$ cat config.mk
export PLATFORM = asap7
export DESIGN_NAME = divisor_seq_ula
export DESIGN_NICKNAME = d
export VERILOG_FILES = /design/src/rtl/divisor_pkg.sv /design/src/rtl/div_passo.sv /design/src/rtl/divisor_seq_ula.sv
export SDC_FILE = /design/constraint.sdc
export NUM_CORES = 1
export LEC_CHECK = 0
export BUFFER_PORTS_ARGS = -buffer_cell BUFx2_ASAP7_75t_R
export CAP_MARGIN = 20
export CORE_ASPECT_RATIO = 0.6
export CORE_UTILIZATION = 40
export CORNER = TC
export CTS_CLUSTER_DIAMETER = 30
export DETAILED_ROUTE_END_ITERATION = 16
export PLACE_DENSITY = 0.64
export SLEW_MARGIN = 20
export SYNTH_ARGS = -nofsm -noshare
export SYNTH_HDL_FRONTEND = slang
export SYNTH_HIERARCHICAL = 1
export SYNTH_MINIMUM_KEEP_SIZE = 0
export SYNTH_SLANG_ARGS = --single-unit
$ cat constraint.sdc
# times in ps, capacitances in fF
create_clock -name clk -period 460 [get_ports clk]
set_clock_uncertainty 15 [all_clocks]
set_input_delay 69 -clock clk [delete_from_list [all_inputs] [get_ports clk]]
set_output_delay 69 -clock clk [all_outputs]
set_load 3 [all_outputs]
$ cat src/rtl/divisor_pkg.sv
// rtl/divisor_pkg.sv - shared types and constants for the sequential divider
//
// Purpose: FSM state encoding, default operand width and the counter-width
// helper used by divisor_seq_ula and div_passo.
package divisor_pkg;

  typedef enum logic [1:0] {
    IDLE,
    CALC,
    DONE
  } state_t;

  localparam int DIV_WIDTH = 8;

  // Bits needed to hold values 0..value-1 (value >= 2).
  function automatic int clog2(input int value);
    int v;
    int r;
    v = value - 1;
    r = 0;
    while (v > 0) begin
      r = r + 1;
      v = v >> 1;
    end
    return r;
  endfunction

endpackage

$ cat src/rtl/div_passo.sv
// rtl/div_passo.sv - one combinational restoring-division step
//
// Purpose: shifts the partial remainder left by one with bit_in entering the
// LSB, then subtracts the divisor when it fits.
// Ports:
//   rem      in   WIDTH  partial remainder (always < divisor)
//   bit_in   in   1      next dividend bit, MSB first
//   divisor  in   WIDTH  divisor magnitude
//   rem_next out  WIDTH  partial remainder after this step
//   q_bit    out  1      quotient bit produced by this step
module div_passo
  import divisor_pkg::*;
#(
  parameter int WIDTH = DIV_WIDTH
) (
  input  logic [WIDTH-1:0] rem,
  input  logic             bit_in,
  input  logic [WIDTH-1:0] divisor,
  output logic [WIDTH-1:0] rem_next,
  output logic             q_bit
);

  logic [WIDTH:0] shifted;
  logic [WIDTH:0] diff;

  // One extra bit keeps the subtraction free of overflow; its MSB is the borrow.
  assign shifted  = {rem, bit_in};
  assign diff     = shifted - {1'b0, divisor};
  assign q_bit    = ~diff[WIDTH];
  assign rem_next = q_bit ? diff[WIDTH-1:0] : shifted[WIDTH-1:0];

endmodule

$ cat src/rtl/divisor_seq_ula.sv
// rtl/divisor_seq_ula.sv - multi-cycle restoring divider with start/busy/done
//
// Purpose: computes quotient and remainder one bit per clock, plus
// divide-by-zero and non-zero-remainder flags for the ULA.
// Optional build macro: DIV_SIGNED_EN (two's-complement operands, quotient
// truncates toward zero, remainder takes the dividend's sign).
// Ports:
//   clk        in   1      clock, rising edge
//   rst_n      in   1      asynchronous active-low reset
//   start      in   1      request a division (accepted in IDLE or DONE)
//   dividendo  in   WIDTH  dividend, captured on accepted start
//   divisor    in   WIDTH  divisor, captured on accepted start
//   busy       out  1      high while calculating
//   done       out  1      one-cycle pulse when results are valid
//   quociente  out  WIDTH  quotient, held until the next result
//   resto      out  WIDTH  remainder, held until the next result
//   err_div0   out  1      divisor was zero
//   resto_nz   out  1      remainder is non-zero
module divisor_seq_ula
  import divisor_pkg::*;
#(
  parameter int WIDTH = DIV_WIDTH
) (
  input  logic             clk,
  input  logic             rst_n,
  input  logic             start,
  input  logic [WIDTH-1:0] dividendo,
  input  logic [WIDTH-1:0] divisor,
  output logic             busy,
  output logic             done,
  output logic [WIDTH-1:0] quociente,
  output logic [WIDTH-1:0] resto,
  output logic             err_div0,
  output logic             resto_nz
);

  localparam int CW = clog2(WIDTH);

  state_t           state_q, state_d;
  logic [CW-1:0]    cnt_q;
  logic [WIDTH-1:0] dvd_q;   // remaining dividend bits, quotient bits shift in at the LSB
  logic [WIDTH-1:0] dvs_q;
  logic [WIDTH-1:0] rem_q;
  logic [WIDTH-1:0] rem_nx;
  logic             q_bit;
  logic [WIDTH-1:0] q_raw;
  logic [WIDTH-1:0] a_mag, b_mag;
  logic [WIDTH-1:0] q_fix, r_fix;
  logic             accept;

  assign accept = start && (state_q != CALC);
  assign q_raw  = {dvd_q[WIDTH-2:0], q_bit};

  div_passo #(.WIDTH(WIDTH)) u_passo (
    .rem      (rem_q),
    .bit_in   (dvd_q[WIDTH-1]),
    .divisor  (dvs_q),
    .rem_next (rem_nx),
    .q_bit    (q_bit)
  );

`ifdef DIV_SIGNED_EN
  logic neg_q_q, neg_r_q;

  // Negating the most-negative value yields itself, which read as unsigned
  // is the correct magnitude.
  assign a_mag = dividendo[WIDTH-1] ? -dividendo : dividendo;
  assign b_mag = divisor[WIDTH-1] ? -divisor : divisor;
  assign q_fix = neg_q_q ? -q_raw : q_raw;
  assign r_fix = neg_r_q ? -rem_nx : rem_nx;

  always_ff @(posedge clk or negedge rst_n) begin
    if (!rst_n) begin
      neg_q_q <= 1'b0;
      neg_r_q <= 1'b0;
    end else if (accept) begin
      neg_q_q <= dividendo[WIDTH-1] ^ divisor[WIDTH-1];
      neg_r_q <= dividendo[WIDTH-1];
    end
  end
`else
  assign a_mag = dividendo;
  assign b_mag = divisor;
  assign q_fix = q_raw;
  assign r_fix = rem_nx;
`endif

  always_ff @(posedge clk or negedge rst_n) begin
    if (!rst_n) state_q <= IDLE;
    else        state_q <= state_d;
  end

  always_comb begin
    state_d = state_q;
    busy    = 1'b0;
    done    = 1'b0;
    case (state_q)
      IDLE: begin
        if (start) state_d = (divisor == '0) ? DONE : CALC;
      end
      CALC: begin
        busy = 1'b1;
        if (cnt_q == '0) state_d = DONE;
      end
      DONE: begin
        done = 1'b1;
        if (start) state_d = (divisor == '0) ? DONE : CALC;
        else       state_d = IDLE;
      end
      default: state_d = IDLE;
    endcase
  end

  always_ff @(posedge clk or negedge rst_n) begin
    if (!rst_n) begin
      cnt_q     <= '0;
      dvd_q     <= '0;
      dvs_q     <= '0;
      rem_q     <= '0;
      quociente <= '0;
      resto     <= '0;
      err_div0  <= 1'b0;
      resto_nz  <= 1'b0;
    end else if (accept) begin
      dvd_q <= a_mag;
      dvs_q <= b_mag;
      rem_q <= '0;
      cnt_q <= CW'(WIDTH - 1);
      // Division by zero skips CALC, so its results are loaded right here.
      if (divisor == '0) begin
        quociente <= '0;
        resto     <= '0;
        err_div0  <= 1'b1;
        resto_nz  <= 1'b0;
      end
    end else if (state_q == CALC) begin
      rem_q <= rem_nx;
      dvd_q <= q_raw;
      cnt_q <= cnt_q - CW'(1);
      if (cnt_q == '0) begin
        quociente <= q_fix;
        resto     <= r_fix;
        err_div0  <= 1'b0;
        resto_nz  <= (rem_nx != '0);
      end
    end
  end

endmodule

==> flow_summary.json, run 1 <==
{
  "num_io_pins": 39,
  "rows": 27,
  "die_area_um2": 141,
  "io_buffers": 38,
  "finalWirelength_um": 758,
  "htree_levels": 2,
  "path_cells": "INVx1 -> INVx1 -> AND2x2 -> FAx1 -> MAJx2 -> OA211x2 -> AOI221x1 -> BUFx3 -> AND3x1 -> XNOR2x2 -> OR4x1 -> OR5x1 -> AO32x1",
  "powerDensity_mw_per_mm2": 18200,
  "final_area_um2": 46.9,
  "cp-startpoint": "dvd_q[7]",
  "tns_ps": 0,
  "vdd_ir_drop_max_mv": 4.15,
  "synth.ff_latch_count": 47,
  "holdWs_ps": 14.1,
  "syn_area_per_cell_um2": 0.143,
  "diodes": 0,
  "fmax_mhz": 2220,
  "post-route-period-util_pct": 97.8,
  "cts.sink_count": 47,
  "cts_buffer_depth": 2,
  "slew_viol_final": 0,
  "async_flop_share_pct": 100,
  "regToRegStartpoint": "dvd_q[7]",
  "synth_ff_type": "DFFASRHQNx1",
  "setup_ws_ps": 10.3,
  "cap_violations": 0,
  "worstSetupEndpointType": "flop",
  "min_period_ps": 450,
  "ctsHoldBuffers": 0,
  "drive_gt1_share_pct": 33.8,
  "grt_pass1_wl_um": 1210,
  "setup_viol": 0,
  "nets": 390,
  "die_y_um": 9.62,
  "drt_iter0_drc": 100,
  "grt_pass1_vias": 2519,
  "relSlewSlack_pct": 29.6,
  "synthCells": 271,
  "overflow": 0,
  "synth_warnings": 33,
  "die_width_um": 14.7,
  "antenna_left": 0,
  "path_class": "reg -> reg",
  "drcViolationCount": 0,
  "cp.arrival_ps": 489,
  "p_leak_nw": 29.8,
  "pre_cts_slack_ps": 6.95,
  "critical_path.slowest_cell": "DFFASRHQNx1",
  "vias": 2819,
  "status": "finished, final reports clean",
  "crit_top_cell": "INVx1",
  "cts_tree": "done",
  "multiInputGateArea_um2": 17.7,
  "hold_viol_final": 0,
  "fill_cells": 482,
  "regArea_um2": 17.8,
  "clock-root-buffer": "BUFx4",
  "grt_max_degree": 48,
  "wire_per_inst_um": 1.79,
  "post_synth_num_cell_types": 32,
  "tightest_slew_ps": 225,
  "cts_buffers": 5,
  "yosysSeqAreaShare_pct": 46.0,
  "hp-start": "divisor[1]",
  "vias_per_cell": 6.65,
  "clk_pin_slew_ps": 29,
  "power_uw": 855,
  "grt_usage_pct": 6.89,
  "worst_path_largest_cell_delay_ps": 62,
  "worstPathRequired_ps": 500,
  "core_um2": 92.1,
  "cp_max_fo": 3,
  "clk_latency_ps": 59,
  "initial_core_util_pct": 42.0,
  "dr.pass1.iters": 3,
  "hold_class": "in -> reg",
  "synthToLayoutAreaGrowth_pct": 21.2,
  "place_area_um2": 45.2,
  "start_kind": "flop",
  "synthesis.area_um2": 38.7,
  "gp_congestion": 0.566,
  "post-dp-hpwl_um": 576
}
==> cell type report <==
| type | count | share of cell area, % |
|---|---|---|
| Clock inverter | 3 | 1.03 |
| Tie cell | 47 | 4.38 |
| Clock buffer | 5 | 1.09 |
| Tap cell | 54 | 3.36 |
| Sequential cell | 47 | 38.0 |
| Inverter | 56 | 5.28 |
| Multi-Input combinational cell | 157 | 37.8 |
| Timing Repair Buffer | 55 | 9.08 |
==> power breakdown <==
part / total [mW] / internal, mW / switching [mW] / leakage (nW)
logic: 0.543 / 0.274 / 0.269 / 20.5
clock network: 0.0662 / 0.0234 / 0.0428 / 0.918
registers: 0.246 / 0.204 / 0.0419 / 8.34
total: 0.855 / 0.501 / 0.354 / 29.8
==> worst max-delay path, delay by kind of cell (launching register included) <==
family / cells / cell delay (ps)
DFF: 1 / 62
AOI/OAI and AO/OA: 3 / 93
xor gates and xnor gates: 1 / 37
and+or+nand+nor: 4 / 123
buffers and inverters: 3 / 49
adders and majority gates: 2 / 64
==> stage by stage <==
step,util (%),cells
final,50.9,424
after CTS,50.1,417
after floorplan,-,317
after global placement,49.1,409
after global routing,50.9,424
after detailed placement,49.1,409
==> worst paths after layout <==
path	cells past startpoint	endpoint	slack, ps
setup reg to reg	13	resto_nz	10
min in group asynchronous	1	state_q[0]	22
hold reg to reg	1	quociente[2]	42
setup / recovery	13	resto_nz	10
hold / removal	2	dvs_q[1]	14
max in group asynchronous	1	resto[0]	349
==> state kept, by name, summed over array words and instances (netlist names) <==
register   flops
cnt_q          3
dvs_q          8
dvd_q          8
quociente      8
err_div0       1
state_q        2
resto          8
resto_nz       1
rem_q          8
==> logic make-up (layout without fill, tap and decap cells) <==
logic type	Yosys count	count (layout)	synth area share (%)
other cells	1	47	0.113
flops	47	47	46.0
compound gates	87	87	25.7
simple gates	52	52	12.5
fa+ha+maj	5	5	2.07
xor+xnor	13	13	5.43
buf+inv	66	119	8.21
==> cells in the final DEF, fill, tap and decap left out, types with 2 or more instances in the layout <==
cell type and count:
MAJx2 3, BUFx3 17, AO21x1 14, OA21x2 23, FAx1 2, AND2x2 6
OR3x1 2, AND3x1 11, AO22x1 2, BUFx2 38, INVx1 54, INVx2 2
DFFASRHQNx1 47, NAND2x1 22, AO32x1 11, OR4x1 3, XNOR2x2 11, OAI22x1 7
NOR2x1 2, AO221x1 2, TIEHIx1 47, AOI21x1 9, OA211x2 13, AOI22x1 2
BUFx4 5
==> layer usage <==
metal	track usage [%]	wire length, um	share of wire, %	up-vias
M7	0	0	0	-
M6	0	0	0	0
M5	2.17	24	3.2	0
M4	2.47	66	8.7	25
M3	10.7	304	40	148
M2	18.7	364	48	1583
M1	-	-	-	1063
==> synthesized netlist by cell type (2+ instances only) <==
library cell	n	share of area (%)
AND2x2	7	1.6
AND3x1	11	2.5
AO21x1	14	3.2
AO221x1	3	1.1
AO22x1	2	0.68
AO32x1	11	3.3
AOI21x1	9	2.7
AOI22x1	2	0.75
BUFx2	10	1.9
DFFASRHQNx1	47	46
FAx1	2	1.1
INVx1	56	6.3
MAJx2	3	1.0
NAND2x1	22	5.0
NOR2x1	2	0.45
OA211x2	13	3.9
OA21x2	23	6.1
OAI22x1	7	2.6
OR3x1	2	0.45
OR4x1	3	0.79
XNOR2x2	11	4.6
==> repair_timing <==
action	in CTS	in global routing
setup buffers	0	7
setup endpoints to repair	0	1
hold endpoints to repair	0	0
gates resized for setup	0	4
(Power assumes the default switching activity.)
==> run 2, diff against run 1 <==
--- a/config.mk
+++ b/config.mk
@@ -12,7 +12,8 @@
 export CORNER = TC
 export CTS_CLUSTER_DIAMETER = 30
 export DETAILED_ROUTE_END_ITERATION = 16
-export PLACE_DENSITY = 0.64
+export GPL_TIMING_DRIVEN = 0
+export PLACE_DENSITY_LB_ADDON = 0.2
 export SLEW_MARGIN = 20
 export SYNTH_ARGS = -nofsm -noshare
 export SYNTH_HDL_FRONTEND = slang
==> run 2 against run 1 <==
Compared with the run above: largest power group unchanged; clock-buffer cell count up 2; combinational power down 2%; maximum frequency about the same; cell area about the same; power down 0.20%; critical path type unchanged; critical path depth down 2; global-route usage up 0.40 points.
==> flow_summary.json, run 2 (synthesis results as in run 1) <==
{
  "clock-root-buffer": "BUFx4",
  "post-dp-hpwl_um": 597,
  "ctsHoldBuffers": 0,
  "start_kind": "flop",
  "relSlewSlack_pct": 29.7,
  "p_leak_nw": 30.1,
  "r2r_slack_ps": 10,
  "regToRegStartpoint": "dvs_q[7]",
  "die_width_um": 14.7,
  "hold_class": "in -> reg",
  "worstSetupEndpointType": "flop",
  "rsz0062_at_grt": "true",
  "tightest_slew_ps": 225,
  "die_area_um2": 141,
  "path_class": "reg -> reg",
  "final_area_um2": 46.9,
  "cp_max_fo": 5,
  "cp.arrival_ps": 490,
  "powerDensity_mw_per_mm2": 18200,
  "slew_viol_final": 0,
  "holdWs_ps": 16.0,
  "cts_buffers": 5,
  "cp-endpoint": "resto_nz",
  "rr_endpoint": "resto_nz",
  "pre_cts_slack_ps": -15.3,
  "die_y_um": 9.62,
  "drcViolationCount": 0,
  "clk_latency_ps": 58,
  "cap_violations": 0,
  "post-route-period-util_pct": 97.8,
  "vias_per_cell": 6.78,
  "dr_wl_m3_um": 327,
  "cts_buffer_depth": 2,
  "cp-startpoint": "dvs_q[7]",
  "hold_viol_final": 0,
  "power_uw": 853,
  "grt_max_degree": 48,
  "nets": 393,
  "diodes": 0,
  "cts.sink_count": 47,
  "vdd_ir_drop_max_mv": 3.59,
  "worstPathRequired_ps": 500,
  "layout_commonest_cell": "INVx1",
  "routed.top_layer": "M5",
  "rows": 27,
  "wirelength_m2_um": 363,
  "setup_ws_ps": 10.1,
  "drive_gt1_share_pct": 34.0,
  "grt_pass1_vias": 2632,
  "initial_core_util_pct": 42.0,
  "synthToLayoutAreaGrowth_pct": 21.3,
  "dr.pass1.iters": 4,
  "drt_iter0_drc": 39,
  "finalWirelength_um": 794,
  "grt_usage_pct": 7.29,
  "cts_tree": "done",
  "setup_viol": 0,
  "place_area_um2": 45.1,
  "vias": 2894,
  "min_period_ps": 450,
  "overflow": 0,
  "antenna_left": 0,
  "ff2ff_path_depth": 11,
  "num_io_pins": 39,
  "gp_congestion": 0.560,
  "m4RoutedLength_um": 87,
  "grt_pass1_wl_um": 1280,
  "status": "finished, final reports clean",
  "wire_per_inst_um": 1.86,
  "io_buffers": 38,
  "core_um2": 92.1,
  "fmax_mhz": 2220,
  "clk_pin_slew_ps": 27,
  "final_cell_mix": "INVx1 (55), BUFx2 (48), DFFASRHQNx1 (47), TIEHIx1 (47), OA21x2 (23)",
  "htree_levels": 2
}
run 2: cell count changes in the layout (fill, tap and decap cells not counted):
| cell | change |
|---|---|
| BUFx2 | +10 |
| BUFx8 | +1 |
| INVx4 | -1 |
| AO21x2 | +1 |
| AO221x2 | -1 |
| INVx2 | -1 |
| BUFx3 | -7 |
| AO21x1 | -1 |
| INVx1 | +1 |
| AO221x1 | +1 |
| AND2x2 | +1 |
| BUFx10 | +1 |
| AND2x4 | -1 |
| CKINVDCx5p33 | -1 |
run 2: per-layer routing:
layer,vias up,track usage (%)
M1,1069,-
M2,1610,19.7
M3,190,12.0
M4,25,2.59
M5,0,1.49
M6,0,0
M7,-,0
run 2: worst min-delay path by stage:
stage,startpoint,cells past startpoint,slack [ps],to
global placement,quociente[6],1,42,quociente[6]
CTS,divisor[3],2,16,dvs_q[3]
finish,divisor[7],2,16,dvs_q[7]
floorplan,rst_n,0,33,cnt_q[0]
detailed placement,quociente[5],1,43,quociente[5]
global route,divisor[7],2,14,dvs_q[7]
run 2: cell type report:
class / instances / area, um2
repair buffers: 48 / 3.65
fillers: 523 / 45.2
well taps: 54 / 1.57
inverters: 56 / 2.46
clock buffers: 7 / 0.889
multi-input cells: 157 / 17.7
flip-flops and latches: 47 / 17.8
clock inverters: 1 / 0.0729
plain buffers: 10 / 0.729
tie cells: 47 / 2.06
run 2: through the flow:
stage | cells | TNS (ps) | utilization (%)
final | 427 | 0 | 50.9
after global routing | 427 | -0.549 | 50.9
after CTS | 426 | 0 | 50.8
after detailed placement | 409 | -15.3 | 48.9
after global placement | 409 | -14.8 | 48.9
after floorplan | 317 | 0 | -
run 2: worst max-delay path: stages (launching register included):
cell         delay [ps]
DFFASRHQNx1          73
INVx2                25
XNOR2x2              43
AND4x1               18
OA211x2              40
AOI221x1             28
BUFx3                28
AND3x1               26
XNOR2x2              39
OR4x1                38
OR5x1                39
AO32x1               33
run 2: power by group:
group	leakage (nW)	switching (mW)	total (mW)	internal (mW)
Combinational	20.6	0.268	0.532	0.264
Clock	1.22	0.0391	0.0761	0.0370
Sequential	8.34	0.0415	0.246	0.204
Total	30.1	0.349	0.853	0.505
run 2: timing repair:
| item | in CTS | in global routing |
|---|---|---|
| setup endpoints to repair | 1 | 1 |
| pin swaps | 11 | 1 |
| endpoints found under the hold margin | 0 | 0 |
| setup buffers | 9 | 1 |
| resized for setup | 2 | 0 |
==> run 3, diff against run 2 <==
--- a/config.mk
+++ b/config.mk
@@ -5,6 +5,7 @@
 export SDC_FILE = /design/constraint.sdc
 export NUM_CORES = 1
 export LEC_CHECK = 0
+export ABC_AREA = 1
 export BUFFER_PORTS_ARGS = -buffer_cell BUFx2_ASAP7_75t_R
 export CAP_MARGIN = 20
 export CORE_ASPECT_RATIO = 0.6
@@ -12,7 +13,6 @@
 export CORNER = TC
 export CTS_CLUSTER_DIAMETER = 30
 export DETAILED_ROUTE_END_ITERATION = 16
-export GPL_TIMING_DRIVEN = 0
 export PLACE_DENSITY_LB_ADDON = 0.2
 export SLEW_MARGIN = 20
 export SYNTH_ARGS = -nofsm -noshare
==> run 3 against run 2 <==
Compared with the run above: core utilization decreased by 2.3 points; area after synthesis increased by 5.2%; critical path depth unchanged; register-to-register slack improved by 34 ps; global-route usage decreased by 0.86 points; maximum frequency increased by 8.1%; first-iteration DRC count increased by 110%.
==> flow_summary.json, run 3 <==
{
  "path_class": "reg -> reg",
  "cts_buffer_depth": 2,
  "clock-root-buffer": "BUFx4",
  "setup_ws_ps": 43.7,
  "synthTopCellsByArea": "DFFASRHQNx1 (44%), OAI21x1 (12%), INVx1 (6.9%)",
  "synth_ff_type": "DFFASRHQNx1",
  "post-dp-hpwl_um": 596,
  "cts_buffers": 5,
  "ff2ff_path_depth": 11,
  "ys_top_cells_by_count": "INVx1 (64), DFFASRHQNx1 (47), OAI21x1 (41)",
  "grt_pass1_vias": 2412,
  "status": "finished, final reports clean",
  "worstPathRequired_ps": 496,
  "overflow": 0,
  "grt_max_degree": 48,
  "synth_warnings": 33,
  "cts.sink_count": 47,
  "setup_viol": 0,
  "cp.arrival_ps": 453,
  "finish.utilization_pct": 48.6,
  "start_kind": "flop",
  "die_width_um": 15.0,
  "tightest_slew_ps": 210,
  "gp_congestion": 0.526,
  "relSlewSlack_pct": 34.3,
  "ctsHoldBuffers": 0,
  "fill_cells": 553,
  "final_cell_mix": "INVx1 (64), DFFASRHQNx1 (47), TIEHIx1 (47)",
  "cap_violations": 0,
  "wire_per_inst_um": 1.67,
  "synthToLayoutAreaGrowth_pct": 17.0,
  "cp_max_fo": 8,
  "finalWirelength_um": 738,
  "die_area_um2": 147,
  "dr.pass1.iters": 3,
  "synthesis.area_um2": 40.7,
  "synth_top_area_share_pct": 43.8,
  "clk_pin_slew_ps": 27,
  "hold_viol_final": 0,
  "diodes": 0,
  "slew_viol_final": 0,
  "grt_pass1_wl_um": 1190,
  "power_uw": 784,
  "tns_ps": 0,
  "drcViolationCount": 0,
  "cts_resized": 0,
  "initial_core_util_pct": 41.6,
  "clk_latency_ps": 59,
  "die_y_um": 9.82,
  "async_flop_share_pct": 100,
  "grt_usage_pct": 6.43,
  "nets": 405,
  "synthCells": 297,
  "drt_iter0_drc": 80,
  "worstSetupEndpointType": "flop",
  "pre_cts_slack_ps": 46.8,
  "vias_per_cell": 5.98,
  "regArea_um2": 17.8,
  "layout_commonest_cell": "INVx1",
  "core_um2": 98.0,
  "vdd_ir_drop_max_mv": 2.95,
  "p_leak_nw": 28.7,
  "rows": 28,
  "powerDensity_mw_per_mm2": 16500,
  "vias": 2639,
  "multiInputGateArea_um2": 19.2,
  "min_period_ps": 416,
  "htree_levels": 2,
  "syn_area_per_cell_um2": 0.137,
  "cts_setup_buffers": 0,
  "drive_gt1_share_pct": 19.2,
  "num_io_pins": 39,
  "cts_tree": "done",
  "post-synth-top-area-cell": "DFFASRHQNx1",
  "hold_depth": 3,
  "post-route-period-util_pct": 90.5,
  "hold_class": "in -> reg",
  "fmax_mhz": 2400,
  "rsz0062_at_grt": "false",
  "yosysSeqAreaShare_pct": 43.8,
  "io_buffers": 38,
  "post_synth_num_cell_types": 31,
  "synth.ff_latch_count": 47,
  "antenna_left": 0,
  "yosysMostFrequentCell": "INVx1"
}
==> run 3: area by class of cell <==
| class | instances | area share, % |
|---|---|---|
| clock buffer | 6 | 1.44 |
| clock inverter | 2 | 0.398 |
| inverter | 69 | 6.58 |
| multi-input combinational | 174 | 40.3 |
| sequential | 47 | 37.4 |
| tap | 56 | 3.43 |
| tie | 47 | 4.31 |
| timing repair buffer | 40 | 6.18 |
==> run 3: power by group <==
| part | switching (mW) | internal, mW | total [mW] |
|---|---|---|---|
| logic | 0.279 | 0.190 | 0.469 |
| clock network | 0.0411 | 0.0295 | 0.0706 |
| registers | 0.0457 | 0.199 | 0.245 |
==> run 3: cell families after synthesis <==
logic type	synth area share [%]
XOR/XNOR	5.23
AO/OA/AOI/OAI	24.6
adder cells (fa/ha/maj)	1.00
AND/OR/NAND/NOR	16.3
buffers and inverters	9.02
other	0.107
flip-flops	43.8
==> run 3: per-stage QoR <==
stage / cell area [um2] / cells / hold slack (ps)
2_1_floorplan: 42.7 / 343 / 32.8
3_3_place_gp: 46.8 / 433 / 40.2
3_5_place_dp: 46.8 / 433 / 41.5
4_1_cts: 47.6 / 441 / 9.16
5_1_grt: 47.6 / 441 / 6.98
6_report: 47.6 / 441 / 10.2
==> run 3: worst max-delay path, cell delays in order (launching register included) <==
cell         delay (ps)
DFFASRHQNx1          66
INVx1                27
NOR2x1               22
FAx1                 33
AOI21x1              18
OAI21x1              27
AOI211x1             72
OAI21x1              31
OAI21x1              22
OR4x1                44
OAI21x1              17
OAI21x1              13
==> run 3: path summary, 6_finish.rpt <==
kind | start | endpoint | slack [ps]
worst min-delay path | dividendo[3] | dvd_q[3] | 10
min in group asynchronous | rst_n | resto[3] | 32
max in group asynchronous | rst_n | err_div0 | 352
worst min register to register | dvd_q[1] | dvd_q[2] | 40
worst max register to register | dvd_q[7] | resto_nz | 44
worst max-delay path | dvd_q[7] | resto_nz | 44
==> run 3: layer usage <==
layer  global-route usage [%]  vias to the layer above  wire [um]
M3                       9.21                      116        274
M4                       3.10                       17         77
M6                          0                        0          0
M7                          0                        -          0
M2                       18.5                     1460        374
M5                       1.27                        0         12
M1                          -                     1046          -
